### src/rtl/n64_pkg.sv
// Shared types and protocol constants for the N64 controller line engines.
package n64_pkg;

  typedef enum logic [2:0] {
    StIdle,
    StTxLow,
    StTxHigh,
    StTxStop,
    StRxFall,
    StRxSample,
    StRxRise
  } n64_poll_state_t;

  localparam logic [7:0]  CMD_POLL  = 8'h01;
  localparam int unsigned CMD_BITS  = 8;
  localparam int unsigned RESP_BITS = 32;
  localparam int unsigned SAMPLE_US = 2;

  function automatic int unsigned max3(input int unsigned a, input int unsigned b,
                                       input int unsigned c);
    int unsigned m;
    m = (a > b) ? a : b;
    return (m > c) ? m : c;
  endfunction

endpackage

### src/rtl/n64_line_sync.sv
// Two-flop synchroniser for the asynchronous N64 data line with registered edge pulses.
module n64_line_sync (
  input  logic clk,
  input  logic Reset,
  input  logic din,
  output logic level,
  output logic fall,
  output logic rise
);

  logic meta_q, sync_q, last_q;

  // Idle line is high, so all history flops reset to 1 to avoid a spurious edge.
  always_ff @(posedge clk) begin
    if (Reset) begin
      meta_q <= 1'b1;
      sync_q <= 1'b1;
      last_q <= 1'b1;
      fall   <= 1'b0;
      rise   <= 1'b0;
    end else begin
      meta_q <= din;
      sync_q <= meta_q;
      last_q <= sync_q;
      fall   <= last_q & ~sync_q;
      rise   <= ~last_q & sync_q;
    end
  end

  assign level = sync_q;

endmodule

### src/rtl/n64_poll_engine.sv
// Periodically sends the N64 poll command and captures the 32-bit controller response.
module n64_poll_engine
  import n64_pkg::*;
#(
  parameter int unsigned US_TICKS      = 14,
  parameter int unsigned POLL_US       = 16667,
  parameter int unsigned RX_TIMEOUT_US = 100
) (
  input  logic        clk,
  input  logic        Reset,
  input  logic        poll_en,
  input  logic        N64_din,
  output logic        N64_oe,
  output logic [31:0] resp_data,
  output logic        resp_valid,
  output logic        timeout_err,
  output logic        busy
);

  localparam int unsigned PollTicks = POLL_US * US_TICKS;
  localparam int unsigned RxTicks   = RX_TIMEOUT_US * US_TICKS;
  localparam int unsigned MaxTicks  = max3(PollTicks, RxTicks, 3 * US_TICKS);
  localparam int unsigned CntW      = (MaxTicks > 1) ? $clog2(MaxTicks) : 1;
  localparam int unsigned IdxW      = $clog2(CMD_BITS);
  localparam int unsigned RxCntW    = $clog2(RESP_BITS + 1);

  localparam logic [CntW-1:0] PollTerm   = CntW'(PollTicks - 1);
  localparam logic [CntW-1:0] RxTerm     = CntW'(RxTicks - 1);
  localparam logic [CntW-1:0] UnitTerm   = CntW'(US_TICKS - 1);
  localparam logic [CntW-1:0] TripleTerm = CntW'(3 * US_TICKS - 1);
  localparam logic [CntW-1:0] SampleTerm = CntW'(SAMPLE_US * US_TICKS - 1);

  n64_poll_state_t    state_q;
  logic [CntW-1:0]    cnt_q;
  logic [IdxW-1:0]    bit_idx_q;
  logic [RxCntW-1:0]  rx_cnt_q;
  logic [31:0]        shift_q;

  logic line_level, line_fall, line_rise;
  logic tx_bit;
  logic [CntW-1:0] low_term, high_term;

  n64_line_sync u_sync (
    .clk   (clk),
    .Reset (Reset),
    .din   (N64_din),
    .level (line_level),
    .fall  (line_fall),
    .rise  (line_rise)
  );

  always_comb begin
    tx_bit    = CMD_POLL[bit_idx_q];
    low_term  = tx_bit ? UnitTerm : TripleTerm;
    high_term = tx_bit ? TripleTerm : UnitTerm;
  end

  always_ff @(posedge clk) begin
    if (Reset) begin
      state_q     <= StIdle;
      cnt_q       <= '0;
      bit_idx_q   <= IdxW'(CMD_BITS - 1);
      rx_cnt_q    <= '0;
      shift_q     <= '0;
      N64_oe      <= 1'b0;
      resp_data   <= '0;
      resp_valid  <= 1'b0;
      timeout_err <= 1'b0;
      busy        <= 1'b0;
    end else begin
      resp_valid  <= 1'b0;
      timeout_err <= 1'b0;
      case (state_q)
        StIdle: begin
          if (!poll_en) begin
            cnt_q <= '0;
          end else if (cnt_q == PollTerm) begin
            cnt_q     <= '0;
            bit_idx_q <= IdxW'(CMD_BITS - 1);
            N64_oe    <= 1'b1;
            busy      <= 1'b1;
            state_q   <= StTxLow;
          end else begin
            cnt_q <= cnt_q + CntW'(1);
          end
        end
        StTxLow: begin
          if (cnt_q == low_term) begin
            cnt_q   <= '0;
            N64_oe  <= 1'b0;
            state_q <= StTxHigh;
          end else begin
            cnt_q <= cnt_q + CntW'(1);
          end
        end
        StTxHigh: begin
          if (cnt_q == high_term) begin
            cnt_q  <= '0;
            N64_oe <= 1'b1;
            if (bit_idx_q == '0) begin
              state_q <= StTxStop;
            end else begin
              bit_idx_q <= bit_idx_q - IdxW'(1);
              state_q   <= StTxLow;
            end
          end else begin
            cnt_q <= cnt_q + CntW'(1);
          end
        end
        StTxStop: begin
          if (cnt_q == UnitTerm) begin
            cnt_q    <= '0;
            N64_oe   <= 1'b0;
            rx_cnt_q <= '0;
            state_q  <= StRxFall;
          end else begin
            cnt_q <= cnt_q + CntW'(1);
          end
        end
        StRxFall: begin
          if (line_fall) begin
            cnt_q   <= '0;
            state_q <= StRxSample;
          end else if (cnt_q == RxTerm) begin
            cnt_q       <= '0;
            timeout_err <= 1'b1;
            busy        <= 1'b0;
            state_q     <= StIdle;
          end else begin
            cnt_q <= cnt_q + CntW'(1);
          end
        end
        StRxSample: begin
          if (cnt_q == SampleTerm) begin
            cnt_q    <= '0;
            shift_q  <= {shift_q[30:0], line_level};
            rx_cnt_q <= rx_cnt_q + RxCntW'(1);
            state_q  <= StRxRise;
          end else begin
            cnt_q <= cnt_q + CntW'(1);
          end
        end
        StRxRise: begin
          // A '1' bit has usually released the line before sampling, so the level counts too.
          if (line_level || line_rise) begin
            cnt_q <= '0;
            if (rx_cnt_q == RxCntW'(RESP_BITS)) begin
              resp_data  <= shift_q;
              resp_valid <= 1'b1;
              busy       <= 1'b0;
              state_q    <= StIdle;
            end else begin
              state_q <= StRxFall;
            end
          end else if (cnt_q == RxTerm) begin
            cnt_q       <= '0;
            timeout_err <= 1'b1;
            busy        <= 1'b0;
            state_q     <= StIdle;
          end else begin
            cnt_q <= cnt_q + CntW'(1);
          end
        end
        default: begin
          cnt_q   <= '0;
          N64_oe  <= 1'b0;
          busy    <= 1'b0;
          state_q <= StIdle;
        end
      endcase
    end
  end

endmodule

### config.mk
export PLATFORM = asap7
export DESIGN_NAME = n64_poll_engine
export DESIGN_NICKNAME = d
export VERILOG_FILES = /design/src/rtl/n64_pkg.sv /design/src/rtl/n64_line_sync.sv /design/src/rtl/n64_poll_engine.sv
export SDC_FILE = /design/constraint.sdc
export NUM_CORES = 1
export LEC_CHECK = 0
export CAP_MARGIN = 20
export CORE_ASPECT_RATIO = 0.7
export CORE_UTILIZATION = 60
export CORNER = TC
export CTS_CLUSTER_DIAMETER = 20
export DETAILED_ROUTE_END_ITERATION = 8
export DONT_BUFFER_PORTS = 1
export GPL_TIMING_DRIVEN = 0
export PLACE_DENSITY_LB_ADDON = 0.08
export SYNTH_ARGS = -nofsm -noshare
export SYNTH_HDL_FRONTEND = slang
export SYNTH_SLANG_ARGS = --single-unit
### constraint.sdc
# times in ps, capacitances in fF
create_clock -name clk -period 780 [get_ports clk]
set_input_delay 117 -clock clk [delete_from_list [all_inputs] [get_ports clk]]
set_output_delay 117 -clock clk [all_outputs]
set_load 1 [all_outputs]
==> metrics.md, run 1 <==
| Metric | Value |
|---|---|
| Worst setup EP type | `flop` |
| Inserted Clock Buffers | `9` |
| Most common cell in the netlist | `DFFHQNx1` |
| Initial Utilization | `62.5%` |
| Req. time, crit path | `around 830 ps` |
| Largest family of logic cells by synthesized area | `simple AND/OR/NAND/NOR gates` |
| GPL Wtd Cong | `~0.57` |
| Worst-Skew Late Latency | `67 ps` |
| IO Pins | `40` |
| Hold Violations, Final | `0` |
| Root buf cell | `BUFx4` |
| Clk sinks | `between 100 and 150` |
| FFs w/ async S/R, synth | `0%` |
| Vias in the first global route | `roughly 4,100` |
| Final Cycle Share | `about 46%` |
| Worst Path Arrival | `414 ps` |
| WL M3 | `476 um` |
| Finish-stage setup viols | `0` |
| Simple-gate share of the synthesized area | `27.1%` |
| Crit Path Max Fanout | `7` |
| First-pass GRT wire length | `1.93 mm` |
| Wire per inst | `around 1.9 um` |
| Residual DRC | `0` |
| M4 wire length | `130 um` |
| Detail Route Antenna Nets | `0` |
| Post-layout min period | `between 300 and 400 ps` |
| Worst R2R End | `cnt_q[17]` |
| Max-Cap Viols | `0` |
| Row cnt | `32` |
| Critical Path Source | `cnt_q[1]` |
| CTS tree | `built` |
| Synth Register Bits | `between 100 and 150` |
| Post-cts resize count | `0` |
| Floorplan Core Area | `about 110 sq um` |
| Worst r2r src | `cnt_q[1]` |
| RSZ-0062 raised after global routing | `no` |
| Sequential area share after synthesis | `between 40% and 50%` |
| Share of cells above drive strength 1 | `between 20% and 30%` |
| Vias post-DR | `around 4,600` |
| Hold Path Class | `flop to flop` |
| Max frequency | `around 2800 MHz` |
| DRT iter0 DRCs | `approximately 150` |
| Largest net degree at the start of global routing | `17` |
| H-tree depth | `3` |
| Leak | `a little over 0.07 uW` |
| Post-synthesis cell count | `543` |
| Maximum VDD drop | `around 1.6 mV` |
| Synth top cells by count | `DFFHQNx1 (104), INVx1 (90), OA211x2 (71)` |
| Avg Cell Area, Syn | `0.127 sq um` |
| Adder-cell share of the synthesized area | `0%` |
| Hold_buf cts | `0` |
| Compound-Gate Fraction of Synth Area | `a little under a fifth` |
| Max clock buf depth | `2` |
| Main synth FF type | `DFFHQNx1` |
| Post-synth top area share | `43.9%` |
| Slew Limit Fails | `0` |
| GRT Util Overall | `just under 9%` |
| Final hold slack | `45.1 ps` |
| Final Util | `between 60% and 70%` |
| Width of the die | `14.8 um` |
| Ys Warns | `1` |
| Fin nets | `roughly 560` |
| Clock-pin slew on the worst setup and hold paths | `~30 ps` |
| Sum of routed wire segments on M2 | `532 um` |
| Post-synth cell types | `33` |
| XOR/XNOR Fraction of Synth Area | `less than 1%` |
| Post-Route WL | `roughly 1.2 mm` |
| Overflow after GRT | `0` |
| PwrDens | `between 4000 and 5000 nW/um^2` |
| FF-to-FF setup slack | `around 420 ps` |
| Sum Neg Setup Slack | `0 ps` |
| Syn nets | `547` |
| Post-DP Area | `between 70 and 80 sq um` |
| Crit path capture | `cnt_q[17]` |
| TritonRoute pass-1 iters | `4` |
| IO Port Bufs | `0` |
| Synth area leader | `DFFHQNx1` |
| Final Cell Area | `between 70 and 80 sq um` |
| Die H | `11.0 um` |
| Ranking of synthesized cells by area | `DFFHQNx1 (44%), OA211x2 (12%), NAND2x1 (8.7%)` |
| Post-synthesis instance area | `69.1 sq um` |
| Post-CTS Setup Repair Bufs | `0` |
| Full die area | `163 sq um` |
| Layout area overhead | `5.63%` |
| Worst setup SP type | `flop` |
| Vias per inst | `7.40` |
| Reg2Reg Depth | `6` |
| Clock skew | `4.79 ps` |
| Status | `complete, no violations` |
| HPWL after detailed placement | `just under 900 um` |
| Rel. slew slack | `a little under three quarters` |
| WS Path Type | `flop to flop` |
| # diodes | `0` |
| Power Total | `around 330 uW` |
| Least-Margin Pin Slew | `~92 ps` |
## power breakdown
part / leakage, uW / internal (uW) / switching (uW) / total (uW)
clock: 0.00239 / 41.0 / 51.0 / 92.0
combinational: 0.0453 / 33.4 / 41.1 / 74.6
sequential: 0.0227 / 165 / 3.17 / 168
total: 0.0704 / 239 / 95.3 / 335
## through the flow
step / std cells / setup WS (ps)
3_3_place_gp: 607 / 431
4_1_cts: 621 / 421
2_1_floorplan: 543 / 442
5_1_grt: 621 / 410
3_5_place_dp: 607 / 427
6_report: 621 / 420
## layout make-up
type	count	area, sq um
multi-input cells	315	32.2
fillers	556	37.5
well taps	64	1.87
clock buffers	11	1.56
flip-flops and latches	104	30.3
clock inverters	3	0.467
inverters	91	4.01
plain buffers	33	2.57
## kinds of logic (layout without fill, tap and decap cells)
logic type | Yosys count | after routing
buf+inv | 124 | 138
compound gates | 108 | 108
xor+xnor | 3 | 3
flops | 104 | 104
simple gates | 204 | 204
## worst max-delay path, stage by stage, from the launching register on
cell	delay [ps]
DFFHQNx1	78
OR4x2	64
OR4x2	58
OR4x2	55
OR3x1	37
XOR2x2	37
AND2x4	18
## layout by cell type (no fill, tap or decap), drive strengths merged
cell / n
AND2: 12
AND3: 32
AND4: 6
AND5: 3
AO21: 8
AO211: 1
AO221: 1
AO31: 2
AO32: 2
AOI21: 5
BUF: 44
CKINVDC: 1
DFFHQN: 104
INV: 93
NAND2: 69
NAND3: 3
NOR2: 9
NOR3: 1
OA21: 7
OA211: 71
OA221: 1
OA31: 2
OA33: 1
OAI21: 7
OR2: 11
OR3: 39
OR4: 14
OR5: 5
XOR2: 3
## per-layer routing
layer  GRT usage (%)  vias to the layer above  share of wire (%)
M1                 -                     1862                  -
M5              1.68                        0                2.1
M7                 0                        -                  0
M3              14.9                      290                 41
M6                 0                        0                  0
M4              3.40                       32                 11
M2              23.2                     2410                 46
## state kept, by name (all words and copies together) (netlist names), 3 cells and up
signal,cells
resp_data,32
shift_q,32
rx_cnt_q,6
bit_idx_q,3
cnt_q,18
state_q,3
## how the worst min path moves through the flow
stage	slack, ps	endpoint	from	cells past startpoint
2_1_floorplan	46	u_sync.level	u_sync.meta_q	1
3_3_place_gp	47	u_sync.level	u_sync.meta_q	1
5_1_grt	48	u_sync.level	u_sync.meta_q	1
3_5_place_dp	46	u_sync.level	u_sync.meta_q	1
4_1_cts	45	u_sync.level	u_sync.meta_q	1
6_report	45	u_sync.level	u_sync.meta_q	1
(Power assumes the default switching activity.)
==> run 2: changes to the inputs <==
==> constraint.sdc (replaced) <==
# times in ps, capacitances in fF
create_clock -name clk -period 360 [get_ports clk]
set_input_delay 54 -clock clk [delete_from_list [all_inputs] [get_ports clk]]
set_output_delay 54 -clock clk [all_outputs]
set_load 1 [all_outputs]
==> run 2 against run 1 <==
Wire length up 0.77%. Via count is 1.8% higher. Die area did not move. Worst hold slack worse by 37 ps. Design area grew 0.70%. Final cell count is 0.97% higher. Maximum frequency up 3.9%. Setup slack got worse by 410 ps. First-iteration DRC count rose by 7.4%.
==> metrics.md, run 2 (same netlist as run 1, synthesis figures left out) <==
| Metric | Value |
|---|---|
| Width of the die | `14.8 um (unchanged)` |
| WHS Path Cells | `3 (+2)` |
| IO Pins | `40 (unchanged)` |
| Final hold slack | `8.15 ps (-37.0 ps)` |
| GPL Wtd Cong | `0.574 (unchanged)` |
| Inst Count DP | `607 (unchanged)` |
| Slew Limit Fails | `0 (unchanged)` |
| Vias post-DR | `4,676 (+1.8%)` |
| WS Path Type | `flop to flop` |
| Share of cells above drive strength 1 | `30.0% (+0.93 points)` |
| Worst r2r src | `cnt_q[0]` |
| Rel. slew slack | `71.0% (-0.19 points)` |
| First-pass GRT wire length | `1.93 mm (+0.26%)` |
| Initial Utilization | `62.5% (unchanged)` |
| # diodes | `0 (unchanged)` |
| Final Util | `66.5% (+0.46 points)` |
| Commonest non-fill, non-tap cell in the layout | `DFFHQNx1` |
| Min-Delay Endpoint | `rx_cnt_q[3]` |
| PwrDens | `9940 nW/um^2 (+120%)` |
| Residual DRC | `0 (unchanged)` |
| TritonRoute pass-1 iters | `4 (unchanged)` |
| Buf/Inv on CP | `1 (+1)` |
| Post-Layout Cell Count | `627 (+0.97%)` |
| Cell breakdown of the critical path | `BUFx6f > OR4x2 > OR4x2 > OR4x2 > OR3x1 > XOR2x2 > AND2x4` |
| Worst setup SP type | `flop` |
| Largest net degree at the start of global routing | `17 (unchanged)` |
| Crit Path Max Fanout | `8 (+1)` |
| RSZ-0062 raised after global routing | `no` |
| Floorplan Core Area | `111 sq um (unchanged)` |
| IO Port Bufs | `0 (unchanged)` |
| Vias in the first global route | `4,136 (+0.27%)` |
| Hold Violations, Final | `0 (unchanged)` |
| CP dominant cell by count | `OR4x2` |
| Status | `complete, no violations` |
| Worst Path Arrival | `400 ps (-13 ps)` |
| Final Cycle Share | `96.1% (+50 points)` |
| Clock-pin slew on the worst setup and hold paths | `30 ps (about the same)` |
| Maximum VDD drop | `3.48 mV (+120%)` |
| Row cnt | `32 (unchanged)` |
| Full die area | `163 sq um (unchanged)` |
| Overflow after GRT | `0 (unchanged)` |
| Commonest non-fill, non-tap cells in the layout | `DFFHQNx1 (103), INVx1 (90), OA211x2 (71)` |
| FF-to-FF setup slack | `14 ps (-406 ps)` |
| Least-Margin Pin Slew | `92.8 ps (+0.623 ps)` |
| Clock skew | `4.93 ps (+0.131 ps)` |
| Detail Route Antenna Nets | `0 (unchanged)` |
| Max clock buf depth | `2 (unchanged)` |
| Fin worst setup slack | `14.1 ps (-406 ps)` |
| Layout area overhead | `6.37%` |
| Vias per inst | `7.46 (+0.81%)` |
| DRT iter0 DRCs | `160 (+7.4%)` |
| Max-Cap Viols | `0 (unchanged)` |
| Largest regs | `resp_data (32), shift_q (32), cnt_q (18)` |
| Worst-Skew Late Latency | `66 ps (about the same)` |
| HPWL after detailed placement | `865 um (unchanged)` |
| Worst path max stage delay | `58 ps (-21 ps)` |
| Reg2Reg Depth | `7 (+1)` |
| Hold Path Origin | `Reset` |
| Slowest CP cell | `DFFHQNx1` |
| Post-place setup slack | `6.80 ps (-420 ps)` |
| GRT Util Overall | `8.83% (+0.034 points)` |
| Sum Neg Setup Slack | `0 ps (unchanged)` |
| CTS tree | `built` |
| Wire per inst | `1.87 um (-0.19%)` |
| Leak | `0.0714 uW (+1.4%)` |
| Finish-stage setup viols | `0 (unchanged)` |
| Clk sinks | `104 (unchanged)` |
| Worst R2R End | `cnt_q[17]` |
| Root buf cell | `BUFx4` |
| Hold Path Class | `input pin to flop` |
| Req. time, crit path | `414 ps (-420 ps)` |
| Family with the most delay on the worst path | `simple AND/OR/NAND/NOR gates` |
| Max frequency | `2890 MHz (+3.9%)` |
| Inserted Clock Buffers | `9 (unchanged)` |
| Post-layout min period | `346 ps (-13.7 ps)` |
| Post-Route WL | `1.17 mm (+0.77%)` |
| Fin nets | `564 (+1.1%)` |
| Worst setup EP type | `flop` |
| Die H | `11.0 um (unchanged)` |
| H-tree depth | `3 (unchanged)` |
| CP Depth | `7 (+1)` |
[run 2: repair_timing]
item | 4_1_cts | 5_1_grt
setup buffers | 0 | 4
hold buffers | 2 | 0
gates resized for setup | 0 | 1
hold endpoints to repair | 2 | 0
endpoints found under the setup margin | 0 | 1
[run 2: metal layers]
| metal | routed length (um) | GRT usage, % | share of wire (%) | up-vias |
|---|---|---|---|---|
| M7 | 0 | 0 | 0 | - |
| M6 | 0 | 0 | 0 | 0 |
| M5 | 24 | 1.75 | 2.0 | 2 |
| M4 | 131 | 3.42 | 11 | 32 |
| M3 | 493 | 14.9 | 42 | 286 |
| M2 | 523 | 23.3 | 45 | 2482 |
| M1 | - | - | - | 1874 |
[run 2: cell type report]
type,count,area (sq um)
well taps,64,1.87
clock inverters,3,0.467
multi-input cells,315,32.2
fillers,552,37.0
plain buffers,33,2.57
flip-flops and latches,104,30.3
inverters,91,4.01
clock buffers,11,1.56
repair buffers,6,0.496
[run 2: worst min-delay path: stages]
cell and delay [ps]:
OR3x1 12, INVx1 6, AO32x1 18
[run 2: power by group]
part / internal, uW / switching [uW]
logic: 76.1 / 91.4
registers: 358 / 5.79
clock network: 88.9 / 111
[run 2: how the worst max path moves through the flow]
stage,slack [ps],end,startpoint
finish,14,cnt_q[17],cnt_q[0]
global route,5,cnt_q[17],cnt_q[0]
CTS,0.8,cnt_q[17],cnt_q[1]
detailed placement,7,cnt_q[17],cnt_q[1]
global placement,11,cnt_q[17],cnt_q[1]
floorplan,22,cnt_q[17],cnt_q[1]
[run 2: stage by stage]
step	area, sq um	power (uW)
after detailed placement	71.0	539
final	73.5	731
after global routing	73.5	751
after floorplan	69.1	522
after CTS	73.2	727
after global placement	71.0	538
==> run 3: changes to the inputs <==
==> constraint.sdc (replaced) <==
# times in ps, capacitances in fF
create_clock -name clk -period 360 [get_ports clk]
set_input_delay 0 -clock clk [delete_from_list [all_inputs] [get_ports clk]]
set_output_delay 0 -clock clk [all_outputs]
set_load 1 [all_outputs]
==> run 3 against run 2 <==
Setup slack better by 0.62 ps. Power grew 0.19%. Combinational power about the same. Maximum frequency is 0.18% higher. Global-route usage about the same. Clock power hardly changed. Largest power group unchanged. Sequential power about the same. Non-clock buffer count up 7.
==> metrics.md, run 3 (same netlist as run 1, synthesis figures left out) <==
| Metric | Value |
|---|---|
| Status | `complete, no violations` |
| Inserted Clock Buffers | `9 (unchanged)` |
| Commonest non-fill, non-tap cell in the layout | `DFFHQNx1` |
| Maximum VDD drop | `3.48 mV (about the same)` |
| Width of the die | `14.8 um (unchanged)` |
| Largest regs | `resp_data (32), shift_q (32), cnt_q (18)` |
| GPL Wtd Cong | `0.574 (unchanged)` |
| Clk sinks | `104 (unchanged)` |
| Req. time, crit path | `414 ps (about the same)` |
| Vias in the first global route | `4,171 (+0.85%)` |
| Commonest non-fill, non-tap cells in the layout | `DFFHQNx1 (103), INVx1 (90), OA211x2 (71)` |
| Sum Neg Setup Slack | `0 ps (unchanged)` |
| Fin nets | `571 (+1.2%)` |
| IO Pins | `40 (unchanged)` |
| Sw frac | `28.5% (about the same)` |
| Die H | `11.0 um (unchanged)` |
| Post-DP Area | `71.0 sq um (unchanged)` |
| Slowest CP cell | `DFFHQNx1` |
| Power share of the combinational group | `23.1% (+0.2 points)` |
| CP dominant cell by count | `OR4x2` |
| Layout area overhead | `7.11%` |
| Slew Limit Fails | `0 (unchanged)` |
| Max-Cap Viols | `0 (unchanged)` |
| Worst Path Arrival | `400 ps (about the same)` |
| Leak | `0.0720 uW (+0.87%)` |
| Detail Route Antenna Nets | `0 (unchanged)` |
| Worst path max stage delay | `58 ps (about the same)` |
| PwrDens | `9890 nW/um^2 (-0.50%)` |
| Wire per inst | `1.85 um (-0.94%)` |
| Hold Path Class | `input pin to flop` |
| Full die area | `163 sq um (unchanged)` |
| DRT iter0 DRCs | `152 (-5.0%)` |
| Initial Utilization | `62.5% (unchanged)` |
| Final Cycle Share | `95.9% (-0.17 points)` |
| Inst Count DP | `607 (unchanged)` |
| Cell breakdown of the critical path | `BUFx6f > OR4x2 > OR4x2 > OR4x2 > OR3x1 > XOR2x2 > AND2x4` |
| Buf/Inv on CP | `1 (unchanged)` |
| Finish-stage setup viols | `0 (unchanged)` |
| Worst setup EP type | `flop` |
| WS Path Type | `flop to flop` |
| Sum of routed wire segments on M2 | `534 um (+2.1%)` |
| HPWL after detailed placement | `865 um (unchanged)` |
| Vias post-DR | `4,649 (-0.58%)` |
| Largest net degree at the start of global routing | `17 (unchanged)` |
| P_sw | `209 uW (+0.14%)` |
| Rel. slew slack | `71.0% (about the same)` |
| Cell-internal power | `524 uW (+0.21%)` |
| H-tree depth | `3 (unchanged)` |
| Max frequency | `2900 MHz (+0.18%)` |
| Residual DRC | `0 (unchanged)` |
| RSZ-0062 raised after global routing | `no` |
| Floorplan Core Area | `111 sq um (unchanged)` |
| CTS tree | `built` |
| Crit Path Max Fanout | `8 (unchanged)` |
| Clock power frac | `27.2% (-0.2 points)` |
| # diodes | `0 (unchanged)` |
| Post-Route WL | `1.17 mm (+0.17%)` |
| Post-Layout Cell Count | `634 (+1.1%)` |
| Family with the most delay on the worst path | `simple AND/OR/NAND/NOR gates` |
| Least-Margin Pin Slew | `92.9 ps (+0.00926 ps)` |
| Overflow after GRT | `0 (unchanged)` |
| Vias per inst | `7.33 (-1.7%)` |
| IO Port Bufs | `0 (unchanged)` |
| Hold Violations, Final | `0 (unchanged)` |
| M4 wire length | `130 um (-0.76%)` |
| Worst setup SP type | `flop` |
| Post-layout min period | `345 ps (-0.617 ps)` |
| Share of cells above drive strength 1 | `30.9% (+0.86 points)` |
| Max clock buf depth | `2 (unchanged)` |
| GRT Util Overall | `8.84% (+0.013 points)` |
| Final Cell Area | `74.1 sq um (+0.69%)` |
| Row cnt | `32 (unchanged)` |
| Worst-Skew Late Latency | `66 ps (about the same)` |
| Root buf cell | `BUFx4` |
| WL M3 | `486 um (-1.4%)` |
| First-pass GRT wire length | `1.94 mm (+0.36%)` |
| Sequential fraction of design power | `49.6% (about the same)` |
| Clock-pin slew on the worst setup and hold paths | `30 ps (about the same)` |
| FF-to-FF setup slack | `15 ps (about the same)` |
| Clock skew | `4.97 ps (+0.0419 ps)` |
| TritonRoute pass-1 iters | `4 (unchanged)` |
run 3: path summary, 6_finish.rpt:
kind / start / end / cells after the start
worst max-delay path: cnt_q[0] / cnt_q[17] / 7
worst min-delay path: poll_en / state_q[2] / 5
worst max register to register: cnt_q[0] / cnt_q[17] / 7
worst min register to register: u_sync.meta_q / u_sync.level / 1
run 3: repair_timing:
action,4_1_cts,5_1_grt
setup buffers,0,4
hold buffers,9,0
endpoints found under the setup margin,0,1
resized for setup,0,1
endpoints found under the hold margin,26,0
run 3: tightest hold or removal path: stages:
cell and delay (ps):
INVx1 4, OR5x1 20, OAI21x1 18, OA21x2 26
AND4x1 17
run 3: area by class of cell:
type | count | area, sq um
Multi-Input combinational cell | 315 | 32.2
Tap cell | 64 | 1.87
Clock buffer | 11 | 1.56
Clock inverter | 3 | 0.467
Fill cell | 552 | 36.5
Buffer | 33 | 2.57
Inverter | 91 | 4.01
Timing Repair Buffer | 13 | 1.01
Sequential cell | 104 | 30.3
run 3: per-layer routing:
metal	vias to the layer above	track usage, %	part of all wire (%)
M1	1888	-	-
M2	2441	23.3	45
M3	288	15.0	41
M4	30	3.38	11
M5	2	1.68	2.0
M6	0	0	0
M7	-	0	0
run 3: power groups by stage:
stage | combinational, uW | sequential, uW | clock (uW)
4_1_cts | 162 | 364 | 202
3_3_place_gp | 159 | 379 | 0
3_5_place_dp | 160 | 380 | 0
6_report | 170 | 363 | 200
2_1_floorplan | 144 | 379 | 0
5_1_grt | 178 | 364 | 211
run 3: stage by stage:
stage / worst slack (ps) / power (uW) / utilization [%] / hold slack [ps]
2_1_floorplan: 21.7 / 522 / - / 10.1
3_3_place_gp: 11.4 / 538 / 64.2 / 10.3
3_5_place_dp: 6.80 / 539 / 64.2 / 10.4
4_1_cts: 0.816 / 729 / 66.6 / 1.24
5_1_grt: 5.27 / 753 / 67.0 / 3.32
6_report: 14.7 / 733 / 67.0 / 4.41
